`config.mk`:
```
export PLATFORM = asap7
export DESIGN_NAME = priority_encoder_hs_flat
export DESIGN_NICKNAME = d
export VERILOG_FILES = /design/src/rtl/priority_encoder_hs_if.sv /design/src/rtl/priority_encoder_hs.sv /design/src/flat_wrapper.sv
export SDC_FILE = /design/constraint.sdc
export NUM_CORES = 1
export LEC_CHECK = 0
export BUFFER_PORTS_ARGS = -buffer_cell BUFx2_ASAP7_75t_R
export CORE_AREA = 0.5 0.5 4.6 4.8
export CORNER = TC
export DETAILED_ROUTE_END_ITERATION = 6
export DIE_AREA = 0 0 5.1 5.3
export PLACE_DENSITY = 0.71
export SLEW_MARGIN = 40
export SYNTH_ARGS = -nofsm -noshare
export SYNTH_HDL_FRONTEND = slang
export SYNTH_SLANG_ARGS = --single-unit
```
`constraint.sdc`:
```
# times in ps, capacitances in fF
create_clock -name clk -period 330 [get_ports clk]
set_input_delay 16.5 -clock clk [delete_from_list [all_inputs] [get_ports clk]]
set_output_delay 16.5 -clock clk [all_outputs]
set_load 1 [all_outputs]
```
`src/rtl/priority_encoder_hs_if.sv`:
```
// Request/index handshake bundle between a priority_encoder_hs and its producer/consumer.
// The encoder side (master) drives the registered index stream; the other side drives req/ready.
interface priority_encoder_hs_if #(
  parameter int N = 4,
  parameter int W = 2
);
  logic [N-1:0] req;
  logic         ready_in;
  logic         valid_out;
  logic [W-1:0] idx_out;
  logic         multi_out;
  logic         drop_out;

  modport master (
    input  req,
    input  ready_in,
    output valid_out,
    output idx_out,
    output multi_out,
    output drop_out
  );

  modport slave (
    output req,
    output ready_in,
    input  valid_out,
    input  idx_out,
    input  multi_out,
    input  drop_out
  );
endinterface

```
`src/rtl/priority_encoder_hs.sv`:
```
// Registered priority encoder: collects request lines into a sticky pending set and
// hands their indices out one per handshake, highest index first.
//
// state | meaning
// IDLE  | nothing presented; loads an entry as soon as pending is non-zero
// BUSY  | entry presented on idx_out/multi_out, waiting for ready_in
module priority_encoder_hs #(
  parameter int N = 4,
  parameter int W = 2
) (
  input  logic                  clk,
  input  logic                  rst,
  priority_encoder_hs_if.master bus
);

  typedef enum logic {IDLE = 1'b0, BUSY = 1'b1} state_t;

  state_t       state_q, state_d;
  logic [N-1:0] pending_q, pending_d;
  logic [W-1:0] idx_q, idx_d;
  logic         multi_q, multi_d;
  logic         drop_q, drop_d;

  logic [N-1:0] req;
  logic         hs;
  logic [N-1:0] clr;
  logic [N-1:0] rem;

  function automatic logic [W-1:0] msb_idx(input logic [N-1:0] v);
    logic [W-1:0] r;
    r = '0;
    for (int k = 0; k < N; k++) begin
      if (v[k]) r = W'(k);
    end
    return r;
  endfunction

  // more than one bit set <=> clearing the lowest set bit leaves something behind
  function automatic logic more_than_one(input logic [N-1:0] v);
    return |(v & (v - N'(1)));
  endfunction

  assign req = bus.req;
  assign hs  = (state_q == BUSY) && bus.ready_in;
  assign clr = hs ? (N'(1) << idx_q) : '0;
  assign rem = pending_q & ~clr;

  always_comb begin
    state_d   = state_q;
    idx_d     = idx_q;
    multi_d   = multi_q;
    pending_d = rem | req;
    drop_d    = |(req & rem);
    unique case (state_q)
      IDLE: begin
        if (|pending_q) begin
          idx_d   = msb_idx(pending_q);
          multi_d = more_than_one(pending_q);
          state_d = BUSY;
        end
      end
      BUSY: begin
        // requests arriving in the handshake cycle wait for the next selection
        if (hs) begin
          if (|rem) begin
            idx_d   = msb_idx(rem);
            multi_d = more_than_one(rem);
          end else begin
            state_d = IDLE;
          end
        end
      end
      default: state_d = IDLE;
    endcase
  end

  always_ff @(posedge clk) begin
    if (rst) begin
      state_q   <= IDLE;
      pending_q <= '0;
      idx_q     <= '0;
      multi_q   <= 1'b0;
      drop_q    <= 1'b0;
    end else begin
      state_q   <= state_d;
      pending_q <= pending_d;
      idx_q     <= idx_d;
      multi_q   <= multi_d;
      drop_q    <= drop_d;
    end
  end

  assign bus.valid_out = (state_q == BUSY);
  assign bus.idx_out   = idx_q;
  assign bus.multi_out = multi_q;
  assign bus.drop_out  = drop_q;

endmodule

```
`src/flat_wrapper.sv`:
```
// flat-port wrapper written by rule: the top's interface ports become plain ports
module priority_encoder_hs_flat 
#(
  parameter int N = 4,
  parameter int W = 2
)
  (clk, rst, bus_req, bus_ready_in, bus_valid_out, bus_idx_out, bus_multi_out, bus_drop_out);
  priority_encoder_hs_if #(.N(N), .W(W)) bus_i ();
  input  logic clk;
  input  logic rst;
  input wire logic [$bits(bus_i.req)-1:0] bus_req;
  input wire logic [$bits(bus_i.ready_in)-1:0] bus_ready_in;
  output wire logic [$bits(bus_i.valid_out)-1:0] bus_valid_out;
  output wire logic [$bits(bus_i.idx_out)-1:0] bus_idx_out;
  output wire logic [$bits(bus_i.multi_out)-1:0] bus_multi_out;
  output wire logic [$bits(bus_i.drop_out)-1:0] bus_drop_out;
  assign bus_i.req = bus_req;
  assign bus_i.ready_in = bus_ready_in;
  assign bus_valid_out = bus_i.valid_out;
  assign bus_idx_out = bus_i.idx_out;
  assign bus_multi_out = bus_i.multi_out;
  assign bus_drop_out = bus_i.drop_out;
  priority_encoder_hs #(.N(N), .W(W)) u_core (.clk(clk), .rst(rst), .bus(bus_i));
endmodule
```
==> results.sh, run 1 <==
export IMPL_drive_gt1_share_pct=47.4
export IMPL_m3_usage_pct=12.9
export IMPL_routed_wl_um=137
export IMPL_drt_iter0_markers=2
export IMPL_cp_max_fo=5
export IMPL_gp_congestion=0.479
export IMPL_rsz0062_at_grt="no"
export IMPL_fill_cells=94
export IMPL_core_area_um2=16.4
export IMPL_num_vias=637
export IMPL_cp_required_ps=357
export IMPL_port_buffers=11
export IMPL_ctsLongestPathBuffers=2
export IMPL_routed_via_density=5.90
export IMPL_worst_slew_pin_slew_ps=85.7
export IMPL_yosys_warnings=1
export IMPL_syn_nets=68
export IMPL_ys_ff_latch=9
export IMPL_initial_core_util_pct=47.3
export IMPL_die_area_um2=27.0
export IMPL_setup_viol=0
export IMPL_area_growth_pct=26.9
export IMPL_critPathArrivalTime_ps=299
export IMPL_cp_start_kind="flip-flop"
export IMPL_synth_top_area_share_pct=33.8
export IMPL_synth_top_cell_by_area="DFFHQNx1"
export IMPL_whs_path_depth=2
export IMPL_slew_headroom_pct=73.2
export IMPL_ys_async_sr_fraction_pct=0
export IMPL_cts_tree="done"
export IMPL_cts_sinks=9
export IMPL_postSynthCellCount=61
export IMPL_tns_ps=0
export IMPL_wl_per_cell_um=1.27
export IMPL_ctsResizeCount=0
export IMPL_grt_ovfl_total=0
export IMPL_clk_latency_ps=39
export IMPL_min_period_over_period_pct=82.5
export IMPL_track_usage_pct=7.20
export IMPL_cts_clk_slew_worst_paths_ps=18
export IMPL_hp_class="in2reg"
export IMPL_root_buffer="BUFx2"
export IMPL_drcViolationCount=0
export IMPL_hold_viol_final=0
export IMPL_cts_max_level=1
export IMPL_grt_busiest_layer="M2"
export IMPL_drt_pass1_iterations=2
export IMPL_drv_cap=0
export IMPL_yosysSeqAreaShare_pct=33.8
export IMPL_max_freq_mhz=3670
export IMPL_grt_start_max_net_pins=10
export IMPL_fin_skew_ps=1.97
export IMPL_synth_main_ff_cell="DFFHQNx1"
export IMPL_endpoint_kind="flip-flop"
export IMPL_leakagePower_nw=7.16
export IMPL_ys_top_cells_by_area="DFFHQNx1 (34%), OA31x2 (8.5%), OA21x2 (7.9%)"
export IMPL_outcome="complete, no violations"
export IMPL_grt_pass1_vias=545
export IMPL_m2_usage_pct=16.7
export IMPL_rows=15
export IMPL_power_density_mw_per_mm2=8940
export IMPL_m4_usage_pct=2.65
export IMPL_yosysMostFrequentCell="INVx1"
export IMPL_fin_nets=86
export IMPL_fp_dieH_um=5.30
export IMPL_synth_area_um2=7.76
export IMPL_postCtsSetupBuffers=0
export IMPL_ioPinCount=12
export IMPL_cts_buffers=3
export IMPL_finalMaxSlewViolations=0
export IMPL_dpl_hpwl_um=103
export IMPL_diodes=0
export IMPL_grt_pass1_wl_um=226
export IMPL_detail_route_antenna_nets=0
export IMPL_avgSynthCellArea_um2=0.127
export IMPL_crit_type="reg2reg"
export IMPL_fin_util_pct=60.0
export IMPL_post_route_min_period_ps=272
export IMPL_die_w_um=5.10
export IMPL_ir_drop_uv=2270
export IMPL_postCtsHoldBufs=2
export IMPL_yosys_top_cells_count="INVx1 (10), DFFHQNx1 (9), OA21x2 (6)"
export IMPL_reg2reg_depth=6
export IMPL_synth_distinct_cells=25
## path summary, 6_finish.rpt
| check | endpoint | slack [ps] | from |
|---|---|---|---|
| worst max-delay path | u_core.bus.idx_out[0]$_SDFFE_PP0P_ | 58 | u_core.bus.idx_out[1]$_SDFFE_PP0P_ |
| worst min-delay path | u_core.pending_q[2]$_SDFF_PP0_ | 1 | bus_req[2] |
| worst max register to register | u_core.bus.idx_out[0]$_SDFFE_PP0P_ | 58 | u_core.bus.idx_out[1]$_SDFFE_PP0P_ |
| worst min register to register | u_core.bus.multi_out$_SDFFE_PP0P_ | 75 | u_core.bus.multi_out$_SDFFE_PP0P_ |
## cell type report
type / instances / area [um2] / share of cell area, %
clock buffers: 4 / 0.292 / 2.96
inverters: 13 / 0.656 / 6.67
multi-input cells: 37 / 4.30 / 43.7
flip-flops and latches: 9 / 2.62 / 26.7
well taps: 30 / 0.875 / 8.89
repair buffers: 15 / 1.09 / 11.1
## metal layers
layer | vias to the layer above | routed length (um)
M1 | 247 | -
M6 | 0 | 0
M2 | 323 | 49
M5 | 0 | 5
M3 | 54 | 66
M7 | - | 0
M4 | 13 | 15
## logic make-up after synthesis
logic type             Yosys count  synth area share (%)
AND/OR/NAND/NOR                 16                  19.9
flip-flops                       9                  33.8
buffers and inverters           15                  10.7
AO/OA/AOI/OAI                   21                  35.5
## flip-flops by register name, summed over array words and instances, names as in the netlist
| register | flops |
|---|---|
| u_core.bus.drop_out | 1 |
| u_core.bus.idx_out | 2 |
| u_core.bus.multi_out | 1 |
| u_core.bus.valid_out | 1 |
| u_core.pending_q | 4 |
## placed cells by master, fill, tap and decap left out
cell | synthesis | routed
OR4x2 | 1 | 1
OR2x4 | 1 | 1
INVx1 | 10 | 10
AO32x1 | 1 | 1
AO22x1 | 1 | 1
OA21x2 | 6 | 6
NOR2x1 | 5 | 5
AO21x1 | 3 | 3
AND4x1 | 1 | 1
AOI21x1 | 2 | 2
OA211x2 | 2 | 2
INVx3 | 1 | 1
INVx4 | 1 | 1
NAND2x1 | 2 | 2
AND5x1 | 2 | 2
AO21x2 | 1 | 1
INVx2 | 1 | 1
OR3x1 | 1 | 1
DFFHQNx1 | 9 | 9
AO31x2 | 1 | 1
AOI211x1 | 1 | 1
OA31x2 | 3 | 3
AND3x1 | 2 | 2
BUFx2 | 0 | 19
OR4x1 | 1 | 1
## per-stage QoR
step,cells,hold WS [ps],power (mW),setup slack [ps],cell area [um2]
2_1_floorplan,61,11.2,0.0596,64.3,7.76
3_3_place_gp,100,36.4,0.0642,60.2,9.26
3_5_place_dp,100,36.2,0.0644,57.1,9.26
4_1_cts,106,0.939,0.0876,59.0,9.70
5_1_grt,108,0.244,0.0909,50.7,9.84
6_report,108,1.19,0.0880,57.8,9.84
## critical path: stages (launching register included)
cell      delay (ps)
DFFHQNx1          79
INVx4             16
OR4x1             47
AO21x2            34
OA31x2            30
OA211x2           38
AOI211x1          15
## power breakdown
part | internal [mW] | switching, mW
Clock | 0.0122 | 0.0114
Sequential | 0.0359 | 0.00495
Combinational | 0.0126 | 0.0108
Power figures use the tool's default switching activity.
==> run 2: changes to the inputs <==
Settings changed: CORE_AREA 0.5 0.5 4.6 4.8 to default, CORE_MARGIN from default to 0.5, CORE_UTILIZATION from default to 47, DIE_AREA 0 0 5.1 5.3 to default, PLACE_DENSITY 0.71 to 0.74.
Clock period 330 ps to 230 ps, I/O delays scaled along.
==> results.sh, run 2 (synthesis gave the netlist of run 1 again) <==
export IMPL_grt_ovfl_total=0
export IMPL_critPathTopFamily="compound AO/OA/AOI/OAI gates"
export IMPL_hold_viol_final=0
export IMPL_routed_via_density=5.40
export IMPL_ioPinCount=12
export IMPL_diodes=0
export IMPL_cp_start_kind="flip-flop"
export IMPL_fin_skew_ps=3.66
export IMPL_cpPeakStageDelay_ps=55
export IMPL_cts_sinks=9
export IMPL_fill_cells=75
export IMPL_routed_wl_um=151
export IMPL_cp_required_ps=256
export IMPL_slew_headroom_pct=80.1
export IMPL_ctsLongestPathBuffers=2
export IMPL_area_growth_pct=47.9
export IMPL_initial_core_util_pct=51.4
export IMPL_leakagePower_nw=9.61
export IMPL_cts_max_level=1
export IMPL_p_switching_mw=0.0430
export IMPL_crit_type="reg2reg"
export IMPL_drcViolationCount=0
export IMPL_drv_cap=0
export IMPL_largest_reg_flops=4
export IMPL_fin_area_um2=11.5
export IMPL_post_route_min_period_ps=252
export IMPL_regMostFlops="u_core.pending_q"
export IMPL_endpoint_kind="flip-flop"
export IMPL_cts_buffers=3
export IMPL_rows=14
export IMPL_hp_class="in2reg"
export IMPL_track_usage_pct=9.18
export IMPL_grt_pass1_vias=644
export IMPL_die_area_um2=25.6
export IMPL_port_buffers=11
export IMPL_outcome="finished with violations"
export IMPL_cp_endpoint="u_core.bus.idx_out[0]$_SDFFE_PP0P_"
export IMPL_ir_drop_uv=3700
export IMPL_die_w_um=5.06
export IMPL_core_area_um2=15.1
export IMPL_wl_m2_um=62
export IMPL_m4_length_um=11
export IMPL_multi_input_area_um2=4.30
export IMPL_top_layer="M5"
export IMPL_root_buffer="BUFx2"
export IMPL_grt_pass1_wl_um=251
export IMPL_rrSetupSlack_ps=-22
export IMPL_pre_cts_ws_ps=-24.8
export IMPL_drive_gt1_share_pct=58.9
export IMPL_min_period_over_period_pct=110
export IMPL_fin_ws_ps=-22.0
export IMPL_worst_path_buf_inv=1
export IMPL_setup_viol=3
export IMPL_critPathArrivalTime_ps=278
export IMPL_sw_frac_of_total_pct=27.9
export IMPL_clock_power_share_pct=31.8
export IMPL_violations="setup timing"
export IMPL_fp_dieH_um=5.06
export IMPL_num_vias=664
export IMPL_rr_startpoint="u_core.bus.valid_out$_SDFF_PP0_"
export IMPL_crit_chain="BUFx6f -> OR4x1 -> AO21x2 -> OA31x2 -> OA211x2 -> AOI211x1"
export IMPL_worst_slew_pin_slew_ps=63.7
export IMPL_startpoint="u_core.bus.valid_out$_SDFF_PP0_"
export IMPL_drt_pass1_iterations=2
export IMPL_m3_length_um=72
export IMPL_rsz0062_at_grt="yes"
export IMPL_clk_latency_ps=40
export IMPL_intPower_mw=0.111
export IMPL_finalMaxSlewViolations=0
export IMPL_cts_tree="done"
export IMPL_wl_per_cell_um=1.23
export IMPL_slowest_stage="DFFHQNx1"
export IMPL_detail_route_antenna_nets=0
export IMPL_rr_endpoint="u_core.bus.idx_out[0]$_SDFFE_PP0P_"
export IMPL_power_density_mw_per_mm2=13400
export IMPL_place_area_um2=10.6
export IMPL_cp_max_fo=7
export IMPL_grt_start_max_net_pins=9
export IMPL_whs_path_depth=3
export IMPL_gp_congestion=0.500
export IMPL_fin_nets=103
export IMPL_dpl_hpwl_um=117
export IMPL_power_mw=0.154
export IMPL_final_common_cell="BUFx2"
export IMPL_drt_iter0_markers=8
export IMPL_p_seq_share_pct=36.7
export IMPL_reg2reg_depth=6
export IMPL_p_comb_share_pct=31.5
export IMPL_final_cell_mix="BUFx2 (19), BUFx3 (15), INVx1 (9)"
export IMPL_cp_depth=6
export IMPL_regArea_um2=2.64
export IMPL_cts_clk_slew_worst_paths_ps=21
export IMPL_max_freq_mhz=3970
[run 2: what timing repair did]
| item | in CTS | in global routing |
|---|---|---|
| pin swaps | 0 | 2 |
| resized for setup | 0 | 1 |
| hold endpoints to repair | 5 | 0 |
| hold buffers | 5 | 0 |
| setup buffers | 0 | 1 |
| setup endpoints to repair | 3 | 3 |
[run 2: layer usage]
layer | GRT usage [%] | up-vias
M1 | - | 281
M2 | 19.2 | 342
M3 | 17.9 | 31
M4 | 3.35 | 10
M5 | 4.43 | 0
M6 | 0 | 0
M7 | 0 | -
[run 2: worst min-delay path by stage]
| stage | start | endpoint | slack [ps] |
|---|---|---|---|
| after floorplan | rst | u_core.pending_q[1]$_SDFF_PP0_ | 6 |
| after global placement | rst | u_core.pending_q[1]$_SDFF_PP0_ | 30 |
| after detailed placement | rst | u_core.pending_q[1]$_SDFF_PP0_ | 30 |
| after CTS | rst | u_core.bus.idx_out[0]$_SDFFE_PP0P_ | 3 |
| after global routing | rst | u_core.bus.idx_out[0]$_SDFFE_PP0P_ | 4 |
| final | rst | u_core.bus.idx_out[0]$_SDFFE_PP0P_ | 4 |
[run 2: power groups by stage]
| stage | logic [mW] | registers [mW] | clock network, mW |
|---|---|---|---|
| floorplan | 0.0288 | 0.0568 | 0 |
| global placement | 0.0451 | 0.0581 | 0 |
| detailed placement | 0.0453 | 0.0582 | 0 |
| CTS | 0.0472 | 0.0566 | 0.0487 |
| global route | 0.0507 | 0.0569 | 0.0506 |
| finish | 0.0486 | 0.0566 | 0.0490 |
[run 2: per-stage QoR]
stage          cells  TNS [ps]  hold WS (ps)  util [%]
5_1_grt          123     -75.4          4.18      76.0
3_3_place_gp     113     -44.1          29.7      70.1
2_1_floorplan     61     -52.1          6.21         -
6_report         123     -59.3          3.60      76.0
3_5_place_dp     113     -45.7          29.8      70.1
4_1_cts          122     -45.5          3.13      75.3
[run 2: layout make-up]
type                       instances  area share, %
clock buffer                       4           3.68
inverter                          13           5.84
multi-input combinational         37           37.5
sequential                         9           23.0
tap                               28           7.12
timing repair buffer              32           22.9
[run 2: worst min-delay path, stage by stage]
cell and delay, ps:
BUFx2 13, BUFx2 21, AOI211x1 10
==> run 3: changes to the inputs <==
Settings changed: GPL_TIMING_DRIVEN from default to 0.
==> results.sh, run 3 (synthesis gave the netlist of run 1 again) <==
export IMPL_power_density_mw_per_mm2=12600
export IMPL_cts_max_level=1
export IMPL_cp_max_fo=5
export IMPL_p_switching_mw=0.0408
export IMPL_grt_ovfl_total=0
export IMPL_wl_per_cell_um=1.27
export IMPL_diodes=0
export IMPL_min_to="u_core.bus.idx_out[0]$_SDFFE_PP0P_"
export IMPL_critPathArrivalTime_ps=288
export IMPL_rrSetupSlack_ps=-23
export IMPL_ctsLongestPathBuffers=2
export IMPL_hold_viol_final=0
export IMPL_outcome="finished with violations"
export IMPL_initial_core_util_pct=51.4
export IMPL_area_growth_pct=37.6
export IMPL_endpoint_kind="flip-flop"
export IMPL_track_usage_pct=8.53
export IMPL_regArea_um2=2.64
export IMPL_grt_pass1_wl_um=243
export IMPL_violations="setup timing"
export IMPL_cp_start_kind="flip-flop"
export IMPL_root_buffer="BUFx2"
export IMPL_dpl_hpwl_um=105
export IMPL_cp_required_ps=266
export IMPL_rr_endpoint="u_core.bus.multi_out$_SDFFE_PP0P_"
export IMPL_hp_class="in2reg"
export IMPL_die_w_um=5.06
export IMPL_drv_cap=0
export IMPL_grt_pass1_vias=615
export IMPL_rows=14
export IMPL_drive_gt1_share_pct=55.7
export IMPL_fill_cells=92
export IMPL_finalMaxSlewViolations=0
export IMPL_cts_clk_slew_worst_paths_ps=18
export IMPL_fin_util_pct=70.7
export IMPL_num_vias=649
export IMPL_setup_viol=3
export IMPL_fin_nets=96
export IMPL_gp_congestion=0.505
export IMPL_multi_input_area_um2=4.30
export IMPL_regMostFlops="u_core.pending_q"
export IMPL_grt_start_max_net_pins=10
export IMPL_rr_startpoint="u_core.bus.idx_out[1]$_SDFFE_PP0P_"
export IMPL_fin_ws_ps=-22.5
export IMPL_die_area_um2=25.6
export IMPL_drt_pass1_iterations=2
export IMPL_fin_skew_ps=2.09
export IMPL_ioPinCount=12
export IMPL_fp_dieH_um=5.06
export IMPL_cts_tree="done"
export IMPL_leakagePower_nw=8.50
export IMPL_drt_iter0_markers=3
export IMPL_worst_slew_pin_slew_ps=53.0
export IMPL_intPower_mw=0.0940
export IMPL_clock_power_share_pct=25.1
export IMPL_pre_cts_ws_ps=-40.8
export IMPL_whs_path_depth=3
export IMPL_cts_sinks=9
export IMPL_cts_buffers=3
export IMPL_instances_no_fill=116
export IMPL_core_area_um2=15.1
export IMPL_routed_wl_um=147
export IMPL_place_area_um2=9.39
export IMPL_routed_via_density=5.59
export IMPL_post_route_min_period_ps=253
export IMPL_rsz0062_at_grt="yes"
export IMPL_power_mw=0.135
export IMPL_p_seq_share_pct=41.2
export IMPL_tns_ps=-58.0
export IMPL_fin_area_um2=10.7
export IMPL_port_buffers=11
export IMPL_crit_type="reg2reg"
export IMPL_sw_frac_of_total_pct=30.3
export IMPL_final_common_cell="BUFx2"
export IMPL_reg2reg_depth=6
export IMPL_ir_drop_uv=2710
export IMPL_place_inst=100
export IMPL_worstHoldStart="rst"
export IMPL_largest_reg_flops=4
export IMPL_slew_headroom_pct=83.4
export IMPL_max_freq_mhz=3960
export IMPL_drcViolationCount=0
export IMPL_hold_slack_ps=3.26
export IMPL_final_cell_mix="BUFx2 (20), INVx1 (9), BUFx3 (9)"
export IMPL_detail_route_antenna_nets=0
export IMPL_p_comb_share_pct=33.7
export IMPL_clk_latency_ps=39
export IMPL_min_period_over_period_pct=110
==> run 3: timing repair <==
| action | 4_1_cts | 5_1_grt |
|---|---|---|
| hold buffers | 5 | 0 |
| hold endpoints to repair | 5 | 0 |
| endpoints found under the setup margin | 4 | 3 |
| gates resized for setup | 0 | 1 |
| setup buffers | 6 | 1 |
| pin swaps | 2 | 2 |
| gates cloned | 0 | 0 |
==> run 3: layout make-up <==
cell class	count	share of cell area (%)
tap	28	7.65
inverter	13	6.28
clock buffer	4	2.73
timing repair buffer	23	16.7
multi-input combinational	37	40.3
buffer	2	1.64
sequential	9	24.7
==> run 3: how the worst max path moves through the flow <==
stage	endpoint	startpoint
2_1_floorplan	u_core.bus.idx_out[0]$_SDFFE_PP0P_	u_core.bus.idx_out[1]$_SDFFE_PP0P_
3_3_place_gp	u_core.bus.idx_out[0]$_SDFFE_PP0P_	u_core.bus.idx_out[1]$_SDFFE_PP0P_
3_5_place_dp	u_core.bus.idx_out[0]$_SDFFE_PP0P_	u_core.bus.idx_out[1]$_SDFFE_PP0P_
4_1_cts	u_core.bus.multi_out$_SDFFE_PP0P_	u_core.bus.idx_out[1]$_SDFFE_PP0P_
5_1_grt	u_core.bus.multi_out$_SDFFE_PP0P_	u_core.bus.idx_out[1]$_SDFFE_PP0P_
6_report	u_core.bus.multi_out$_SDFFE_PP0P_	u_core.bus.idx_out[1]$_SDFFE_PP0P_
==> run 3: metal layers <==
| metal | vias up | global-route usage, % | wire length, um |
|---|---|---|---|
| M7 | - | 0 | 0 |
| M6 | 0 | 0 | 0 |
| M1 | 267 | - | - |
| M4 | 10 | 2.42 | 11 |
| M3 | 33 | 15.7 | 69 |
| M5 | 0 | 4.82 | 6 |
| M2 | 339 | 19.1 | 59 |
==> run 3: power groups by stage <==
stage               Clock [mW]  Combinational, mW  Sequential (mW)
CTS                     0.0342             0.0439           0.0556
floorplan                    0             0.0288           0.0568
finish                  0.0339             0.0454           0.0555
global placement             0             0.0369           0.0572
global route            0.0357             0.0473           0.0558
detailed placement           0             0.0372           0.0572
==> run 3: critical path: stages, from the launching register on <==
cell and delay, ps:
DFFHQNx2 76, OR2x4 41, OA31x2 28, AO21x1 24, AO21x1 19, OA211x2 36, OA21x2 24
